==> src/rtl/tug_scorer_pkg.sv <==
// Shared tug-of-war game definitions: rope positions, winner codes, victory patterns.
package tug_scorer_pkg;

  localparam int unsigned LED_W = 7;
  localparam int unsigned POS_W = 3;

  localparam logic [POS_W-1:0] POS_CENTRE    = 3'd3;
  localparam logic [POS_W-1:0] POS_LEFT_WIN  = 3'd6;
  localparam logic [POS_W-1:0] POS_RIGHT_WIN = 3'd0;

  typedef enum logic [1:0] {
    WIN_NONE  = 2'b00,
    WIN_LEFT  = 2'b01,
    WIN_RIGHT = 2'b10
  } winner_e;

  localparam logic [LED_W-1:0] VIC_LEFT  = 7'b1110000;
  localparam logic [LED_W-1:0] VIC_RIGHT = 7'b0000111;

  // One-hot rope LED for a position
  function automatic logic [LED_W-1:0] pos_to_led(input logic [POS_W-1:0] pos);
    return LED_W'(1) << pos;
  endfunction

  function automatic logic [LED_W-1:0] vic_pattern(input winner_e w);
    case (w)
      WIN_LEFT:  return VIC_LEFT;
      WIN_RIGHT: return VIC_RIGHT;
      default:   return '0;
    endcase
  endfunction

endpackage

==> src/rtl/tug_scorer_btn_sync_edge.sv <==
// Two-flop synchronizer plus rising-edge detector: one-cycle pulse per press.
module btn_sync_edge (
  input  logic clk,
  input  logic rst_n,
  input  logic level,
  output logic pulse_c
);

  logic sync1_q;
  logic sync2_q;
  logic prev_q;

  always_ff @(posedge clk or negedge rst_n) begin
    if (!rst_n) begin
      sync1_q <= 1'b0;
      sync2_q <= 1'b0;
      prev_q  <= 1'b0;
    end else begin
      sync1_q <= level;
      sync2_q <= sync1_q;
      prev_q  <= sync2_q;
    end
  end

  // Decoded from flops only; the consumer registers its effect
  assign pulse_c = sync2_q & ~prev_q;

endmodule

==> src/rtl/tug_scorer.sv <==
// Tug-of-war scoring stage: rope position, win detection and victory blink.
module tug_scorer
  import tug_scorer_pkg::*;
#(
  parameter int unsigned BLINK_CYCLES = 25_000_000
) (
  input  logic             clk,
  input  logic             rst_n,
  input  logic             clear,
  input  logic             enable,
  input  logic             btn_l,
  input  logic             btn_r,
  output logic [LED_W-1:0] score,
  output logic [LED_W-1:0] victory_led,
  output logic             game_over,
  output logic [1:0]       winner
);

  localparam int unsigned CNT_W = (BLINK_CYCLES > 2) ? $clog2(BLINK_CYCLES) : 1;
  localparam logic [CNT_W-1:0] CNT_LAST = CNT_W'(BLINK_CYCLES - 1);

  logic p_l;
  logic p_r;

  btn_sync_edge u_sync_l (
    .clk     (clk),
    .rst_n   (rst_n),
    .level   (btn_l),
    .pulse_c (p_l)
  );

  btn_sync_edge u_sync_r (
    .clk     (clk),
    .rst_n   (rst_n),
    .level   (btn_r),
    .pulse_c (p_r)
  );

  logic [POS_W-1:0] pos_q,   pos_d;
  winner_e          win_q,   win_d;
  logic             over_q,  over_d;
  logic [CNT_W-1:0] cnt_q,   cnt_d;
  logic             phase_q, phase_d;
  logic [LED_W-1:0] score_d;
  logic [LED_W-1:0] vic_d;

  // State and output registers
  always_ff @(posedge clk or negedge rst_n) begin
    if (!rst_n) begin
      pos_q       <= POS_CENTRE;
      win_q       <= WIN_NONE;
      over_q      <= 1'b0;
      cnt_q       <= '0;
      phase_q     <= 1'b0;
      score       <= pos_to_led(POS_CENTRE);
      victory_led <= '0;
    end else begin
      pos_q       <= pos_d;
      win_q       <= win_d;
      over_q      <= over_d;
      cnt_q       <= cnt_d;
      phase_q     <= phase_d;
      score       <= score_d;
      victory_led <= vic_d;
    end
  end

  // Next-state: clear beats blink, blink runs only after a win, else apply moves
  always_comb begin
    pos_d   = pos_q;
    win_d   = win_q;
    over_d  = over_q;
    cnt_d   = cnt_q;
    phase_d = phase_q;

    if (clear) begin
      pos_d   = POS_CENTRE;
      win_d   = WIN_NONE;
      over_d  = 1'b0;
      cnt_d   = '0;
      phase_d = 1'b0;
    end else if (over_q) begin
      if (cnt_q == CNT_LAST) begin
        cnt_d   = '0;
        phase_d = ~phase_q;
      end else begin
        cnt_d = cnt_q + CNT_W'(1);
      end
    end else if (enable && (p_l ^ p_r)) begin
      if (p_l && (pos_q != POS_LEFT_WIN)) begin
        pos_d = pos_q + POS_W'(1);
      end else if (p_r && (pos_q != POS_RIGHT_WIN)) begin
        pos_d = pos_q - POS_W'(1);
      end

      if (pos_d == POS_LEFT_WIN) begin
        win_d   = WIN_LEFT;
        over_d  = 1'b1;
        cnt_d   = '0;
        phase_d = 1'b1;
      end else if (pos_d == POS_RIGHT_WIN) begin
        win_d   = WIN_RIGHT;
        over_d  = 1'b1;
        cnt_d   = '0;
        phase_d = 1'b1;
      end
    end

    score_d = pos_to_led(pos_d);
    vic_d   = (over_d && phase_d) ? vic_pattern(win_d) : '0;
  end

  assign game_over = over_q;
  assign winner    = win_q;

endmodule

==> config.mk <==
export PLATFORM = asap7
export DESIGN_NAME = tug_scorer
export DESIGN_NICKNAME = d
export VERILOG_FILES = /design/src/rtl/tug_scorer_pkg.sv /design/src/rtl/tug_scorer_btn_sync_edge.sv /design/src/rtl/tug_scorer.sv
export SDC_FILE = /design/constraint.sdc
export NUM_CORES = 1
export LEC_CHECK = 0
export ABC_AREA = 1
export BUFFER_PORTS_ARGS = -buffer_cell BUFx4_ASAP7_75t_R
export CAP_MARGIN = 0
export CORE_UTILIZATION = 26
export CORNER = TC
export DETAILED_ROUTE_END_ITERATION = 8
export HOLD_SLACK_MARGIN = 6.0
export PLACE_DENSITY = 0.44
export SETUP_SLACK_MARGIN = 20.0
export SYNTH_ARGS = -nofsm -noshare
export SYNTH_HDL_FRONTEND = slang
export SYNTH_SLANG_ARGS = --single-unit
==> constraint.sdc <==
# times in ps, capacitances in fF
create_clock -name clk -period 950 [get_ports clk]
set_input_delay 95 -clock clk [delete_from_list [all_inputs] [get_ports clk]]
set_output_delay 95 -clock clk [all_outputs]
set_load 5 [all_outputs]
==> results of run 1 <==
-- flip-flops by register name (all words and copies together), names as in the netlist, 2 cells and up --
| signal | count |
|---|---|
| pos_q | 3 |
| victory_led | 2 |
| cnt_q | 25 |
| winner | 2 |
| score | 7 |
-- cells by family after synthesis --
kind of cell,after synthesis
AOI/OAI and AO/OA,64
xor gates and xnor gates,16
buffers and inverters,72
DFF,47
other,2
and+or+nand+nor,134
-- worst paths after layout --
kind	from	to	slack, ps	depth (start not counted)
hold reg to reg	u_sync_r.sync1_q	u_sync_r.sync2_q	45	1
setup / recovery	pos_q[0]	cnt_q[4]	558	10
hold / removal	btn_r	u_sync_r.sync1_q	39	1
min in group asynchronous	rst_n	cnt_q[1]	53	1
setup reg to reg	pos_q[0]	cnt_q[4]	558	10
max in group asynchronous	rst_n	pos_q[0]	836	1
-- worst reg2reg max path, stage by stage, from the launching register on --
cell	delay, ps
DFFASRHQNx1	118
NOR2x1	30
XOR2x2	42
NOR2x2	14
NOR2x2	18
NOR2x2	16
NAND2x2	19
INVx3	11
NOR2x2	22
NAND2x2	53
OAI21x1	32
-- power breakdown --
group | total, mW | internal, mW | switching (mW)
clock network | 0.0358 | 0.0151 | 0.0207
logic | 0.0186 | 0.00557 | 0.0130
registers | 0.0392 | 0.0370 | 0.00222
total | 0.0936 | 0.0577 | 0.0359
-- per-stage QoR --
stage	std cells	hold WS (ps)	cell area [um^2]	power (mW)	setup slack, ps
CTS	492	37.2	51.6	0.0954	558
global placement	484	46.9	50.7	0.0592	562
floorplan	381	46.6	47.7	0.0577	617
finish	492	39.4	51.6	0.0936	558
detailed placement	484	47.0	50.7	0.0593	561
global route	492	35.2	51.6	0.0982	544
-- cell usage after synthesis, types with 5 or more instances --
cell type,n
INVx1,51
DFFASRHQNx1,47
OAI21x1,46
NAND2x1,45
NOR2x1,33
AND3x1,20
AOI21x1,14
XOR2x2,14
AND2x2,10
NAND3x1,9
AND4x1,5
BUFx2,5
INVx2,5
-- area by class of cell --
cell class	instances	area (um^2)	share of cell area
multi-input combinational	214	23.1	0.448
sequential	47	17.8	0.345
tap	96	2.80	0.0543
inverter	58	2.74	0.0531
timing repair buffer	21	2.14	0.0415
tie	48	2.10	0.0407
clock buffer	6	0.714	0.0138
clock inverter	2	0.175	0.00339
-- layer usage --
metal	global-route usage	vias to the layer above	wire, um
M1	-	1110	-
M2	0.0909	1493	308
M3	0.0836	70	369
M4	0.0143	21	34
M5	0.0132	0	18
M6	0	0	0
M7	0	-	0
==> results.cfg, run 1 <==
[logic_synthesis]
ys_seq_area_frac = 0.390
syn_area_per_cell_um2 = 0.136
synth-seq-cells = 47
yosysWarnings = 1
synth-simple-area-share = 0.287
synth-xor-area-share = 0.0565
yosysTopAreaCellShare = 0.390
synthCells = 335
synth_compound_area_frac = 0.162
ys_top_cells_by_area = DFFASRHQNx1, OAI21x1, NAND2x1
async_reset_ff_frac = 1.00
synth_ff_type = DFFASRHQNx1
synthAdderAreaFrac = 0
yosys.area.top_type = DFFASRHQNx1
syn_area_um2 = 45.7
synth.distinct_cells = 30
synth_comb_area_leader = simple AND/OR/NAND/NOR gates

[grt]
globalRouteOverflowTotal = 0
grtUsageTotal = 0.0415
grt_pass1_wl_um = 1220
grt_pass1_vias = 2568
grt_max_degree = 48

[critical_path]
worstPathCellList = NOR2x1 > XOR2x2 > NOR2x2 > NOR2x2 > NOR2x2 > NAND2x2 > INVx3 > NOR2x2 > NAND2x2 > OAI21x1
endpoint_kind = flip-flop
required_ps = 990
path_delay_family = simple AND/OR/NAND/NOR gates
worst-path-max-fanout = 24
crit_buf_inv = 1
start_kind = flip-flop
crit_type = reg2reg
path_common_cell = NOR2x2
critical-path-max-stage-delay_ps = 118
crit_arrival_ps = 432
cp_slowest_cell = DFFASRHQNx1

[job]
cap_violations = 0

[sta]
min_period_ps = 392
setup_viol = 0
relSlewSlack = 0.500
min_period_over_period = 0.413
fin_skew_ps = 3.74
grt_setup_unrepaired = no
hold_viol = 0
finalMaxSlewViolations = 0
fin_tns_setup_ps = 0
timing.fmax_ghz = 2.55
worstMarginPinSlew_ps = 160

[clock_network]
insertion_delay_ps = 60
cts_repair_resize_count = 0
root_buffer = BUFx4
postCtsHoldBufs = 0
cts_tree = built
clock_sinks = 47
htreeDepth = 2
post-cts-setup-buffers = 0
cts-buffers-inserted = 5
path_clk_slew_ps = 29
clk_path_buf_depth = 2

[power_and_ir_drop]
p_leak_nw = 36.2
powerDensity_mw_per_mm2 = 1810
ir_worst_vdd_v = 0.000686

[floorplan]
core-area_um2 = 171
initial_utilization = 0.268
dieArea_um2 = 233
floorplan.rows = 48
die_w_um = 15.3
die_h_um = 15.3
io_pins = 23

[drt]
routed_wl_um = 730
vias = 2694
routedWlPerCell_um = 1.48
drtIter0Drc = 27
vias_per_cell = 5.48
ant_nets = 0
drcViolationCount = 0
dr.pass1.iters = 2

[finish]
syn_to_final_growth_pct = 12.9
layout_commonest_cell = INVx1
fillers = 855
layout_common_cells = INVx1, DFFASRHQNx1, TIEHIx1, OAI21x1, NAND2x1
postLayoutCoreUtil = 0.302
diodes = 0
final_layout_size_suffix_gt1_frac = 0.184
layout.nets = 401

[placement]
routabilityCongestion = 0.524
port_buffers = 21
dpl.hpwl_um = 538

[status]
status = finished, final reports clean

[min_path]
min_path_type = in2reg
Power figures use the tool's default switching activity.
==> run 2: changes to the inputs <==
PLACE_DENSITY = 0.45   (was 0.44)
clock period = 345 ps   (was 950 ps; I/O delays follow)
==> results.cfg, run 2 (synthesis results as in run 1) <==
[status]
status = finished, final reports clean

[critical_path]
path_delay_family = simple AND/OR/NAND/NOR gates
worst-path-max-fanout = 10
required_ps = 387
worstPathCellList = BUFx6f > NAND2x2 > OAI21x1 > NOR2x2 > NOR2x2 > NOR2x2 > NAND2x2 > INVx3 > NOR2x2 > NAND2x2 > BUFx6f > OAI21x1
endpoint_kind = flip-flop
crit_type = reg2reg
start_kind = flip-flop
path_common_cell = NOR2x2
critical-path-max-stage-delay_ps = 64
cp_slowest_cell = DFFASRHQNx1
crit_buf_inv = 3
crit_arrival_ps = 359

[sta]
worstMarginPinSlew_ps = 120
timing.fmax_ghz = 3.16
min_period_ps = 317
grt_setup_unrepaired = yes
fin_skew_ps = 6.23
min_period_over_period = 0.918
setup_viol = 0
finalMaxSlewViolations = 0
relSlewSlack = 0.625
fin_tns_setup_ps = 0
layout_setup_ws_ps = 28.3
hold_viol = 0

[finish]
postLayoutCoreUtil = 0.322
final_layout_size_suffix_gt1_frac = 0.256
diodes = 0
layout.nets = 431
layout_commonest_cell = INVx1
largest_register = cnt_q
reg_top3 = cnt_q: 25 flops, score: 7 flops, pos_q: 3 flops
largest_register_ffs = 25
syn_to_final_growth_pct = 20.5
layout_common_cells = INVx1, DFFASRHQNx1, TIEHIx1, OAI21x1, NAND2x1

[grt]
top_usage_layer = M2
grt_pass1_wl_um = 1300
use_m4 = 0.0134
grtUsageTotal = 0.0439
grt_use_m3 = 0.0859
grt_max_degree = 48
grt_pass1_vias = 2820
grt.m2_usage = 0.101
globalRouteOverflowTotal = 0

[floorplan]
io_pins = 23
dieArea_um2 = 233
floorplan.rows = 48
die_h_um = 15.3
initial_utilization = 0.268
core-area_um2 = 171
die_w_um = 15.3

[drt]
dr.pass1.iters = 3
routed_wl_um = 764
routedWlPerCell_um = 1.46
vias = 2875
vias_per_cell = 5.51
drtIter0Drc = 49
ant_nets = 0
drcViolationCount = 0

[power_and_ir_drop]
p_total_mw = 0.262
powerDensity_mw_per_mm2 = 4760
p_leak_nw = 41.5
ir_worst_vdd_v = 0.00164

[clock_network]
insertion_delay_ps = 62
htreeDepth = 2
clk_path_buf_depth = 2
cts-buffers-inserted = 5
path_clk_slew_ps = 33
cts_tree = built
clock_sinks = 47
root_buffer = BUFx4

[placement]
dpl.hpwl_um = 560
routabilityCongestion = 0.532
port_buffers = 21
place_ws_ps = 11.0

[job]
cap_violations = 0

[min_path]
min_path_type = in2reg
run 2: changes by cell type in the layout (fill, tap and decap cells not counted), moves of 4 or more:
cell,previous run,this run
NOR2x1,33,29
BUFx3,0,13
BUFx2,0,8
NOR2x2,4,8
BUFx6f,0,8
run 2: metrics by stage:
step                cell area (um^2)  cells  hold slack [ps]
global route                    55.0    522             8.09
global placement                52.0    495             47.1
finish                          55.0    522             13.0
CTS                             54.0    513             6.22
detailed placement              52.0    495             47.1
floorplan                       47.7    381             7.83
run 2: routing by layer:
metal / wire length (um) / share of wire
M3: 376 / 0.49
M2: 336 / 0.44
M5: 15 / 0.020
M6: 0 / 0
M7: 0 / 0
M4: 35 / 0.046
run 2: final timing paths:
check / end / slack [ps] / cells after the start / startpoint
min in group asynchronous: cnt_q[0] / 20 / 3 / rst_n
setup reg to reg: cnt_q[16] / 28 / 12 / pos_q[0]
hold / removal: u_sync_l.sync1_q / 13 / 3 / btn_l
setup / recovery: cnt_q[16] / 28 / 12 / pos_q[0]
max in group asynchronous: pos_q[1] / 261 / 3 / rst_n
hold reg to reg: u_sync_r.sync2_q / 46 / 1 / u_sync_r.sync1_q
run 2: what timing repair did:
| item | 4_1_cts | 5_1_grt |
|---|---|---|
| gates resized for setup | 4 | 6 |
| pin swaps | 3 | 5 |
| setup endpoints to repair | 22 | 30 |
| cloned | 1 | 0 |
| hold endpoints to repair | 48 | 1 |
| setup buffers | 2 | 8 |
| hold buffers | 7 | 1 |
run 2: final cells by class:
class,count,area [um^2]
fillers,866,116
multi-input cells,214,23.4
flip-flops and latches,47,17.8
repair buffers,51,5.15
well taps,96,2.80
inverters,58,2.74
tie cells,48,2.10
clock buffers,5,0.510
clock inverters,3,0.481
run 2: power by group:
group	switching, mW	internal [mW]	leakage (nW)
registers	0.00251	0.102	7.04
logic	0.0424	0.0247	33.5
clock network	0.0595	0.0313	0.918
run 2: worst register-to-register path, stage by stage (launching register included):
cell         delay [ps]
DFFASRHQNx1          64
BUFx6f               25
NAND2x2              16
OAI21x1              29
NOR2x2               26
NOR2x2               18
NOR2x2               16
NAND2x2              17
INVx3                10
NOR2x2               14
NAND2x2              18
BUFx6f               27
OAI21x1              18
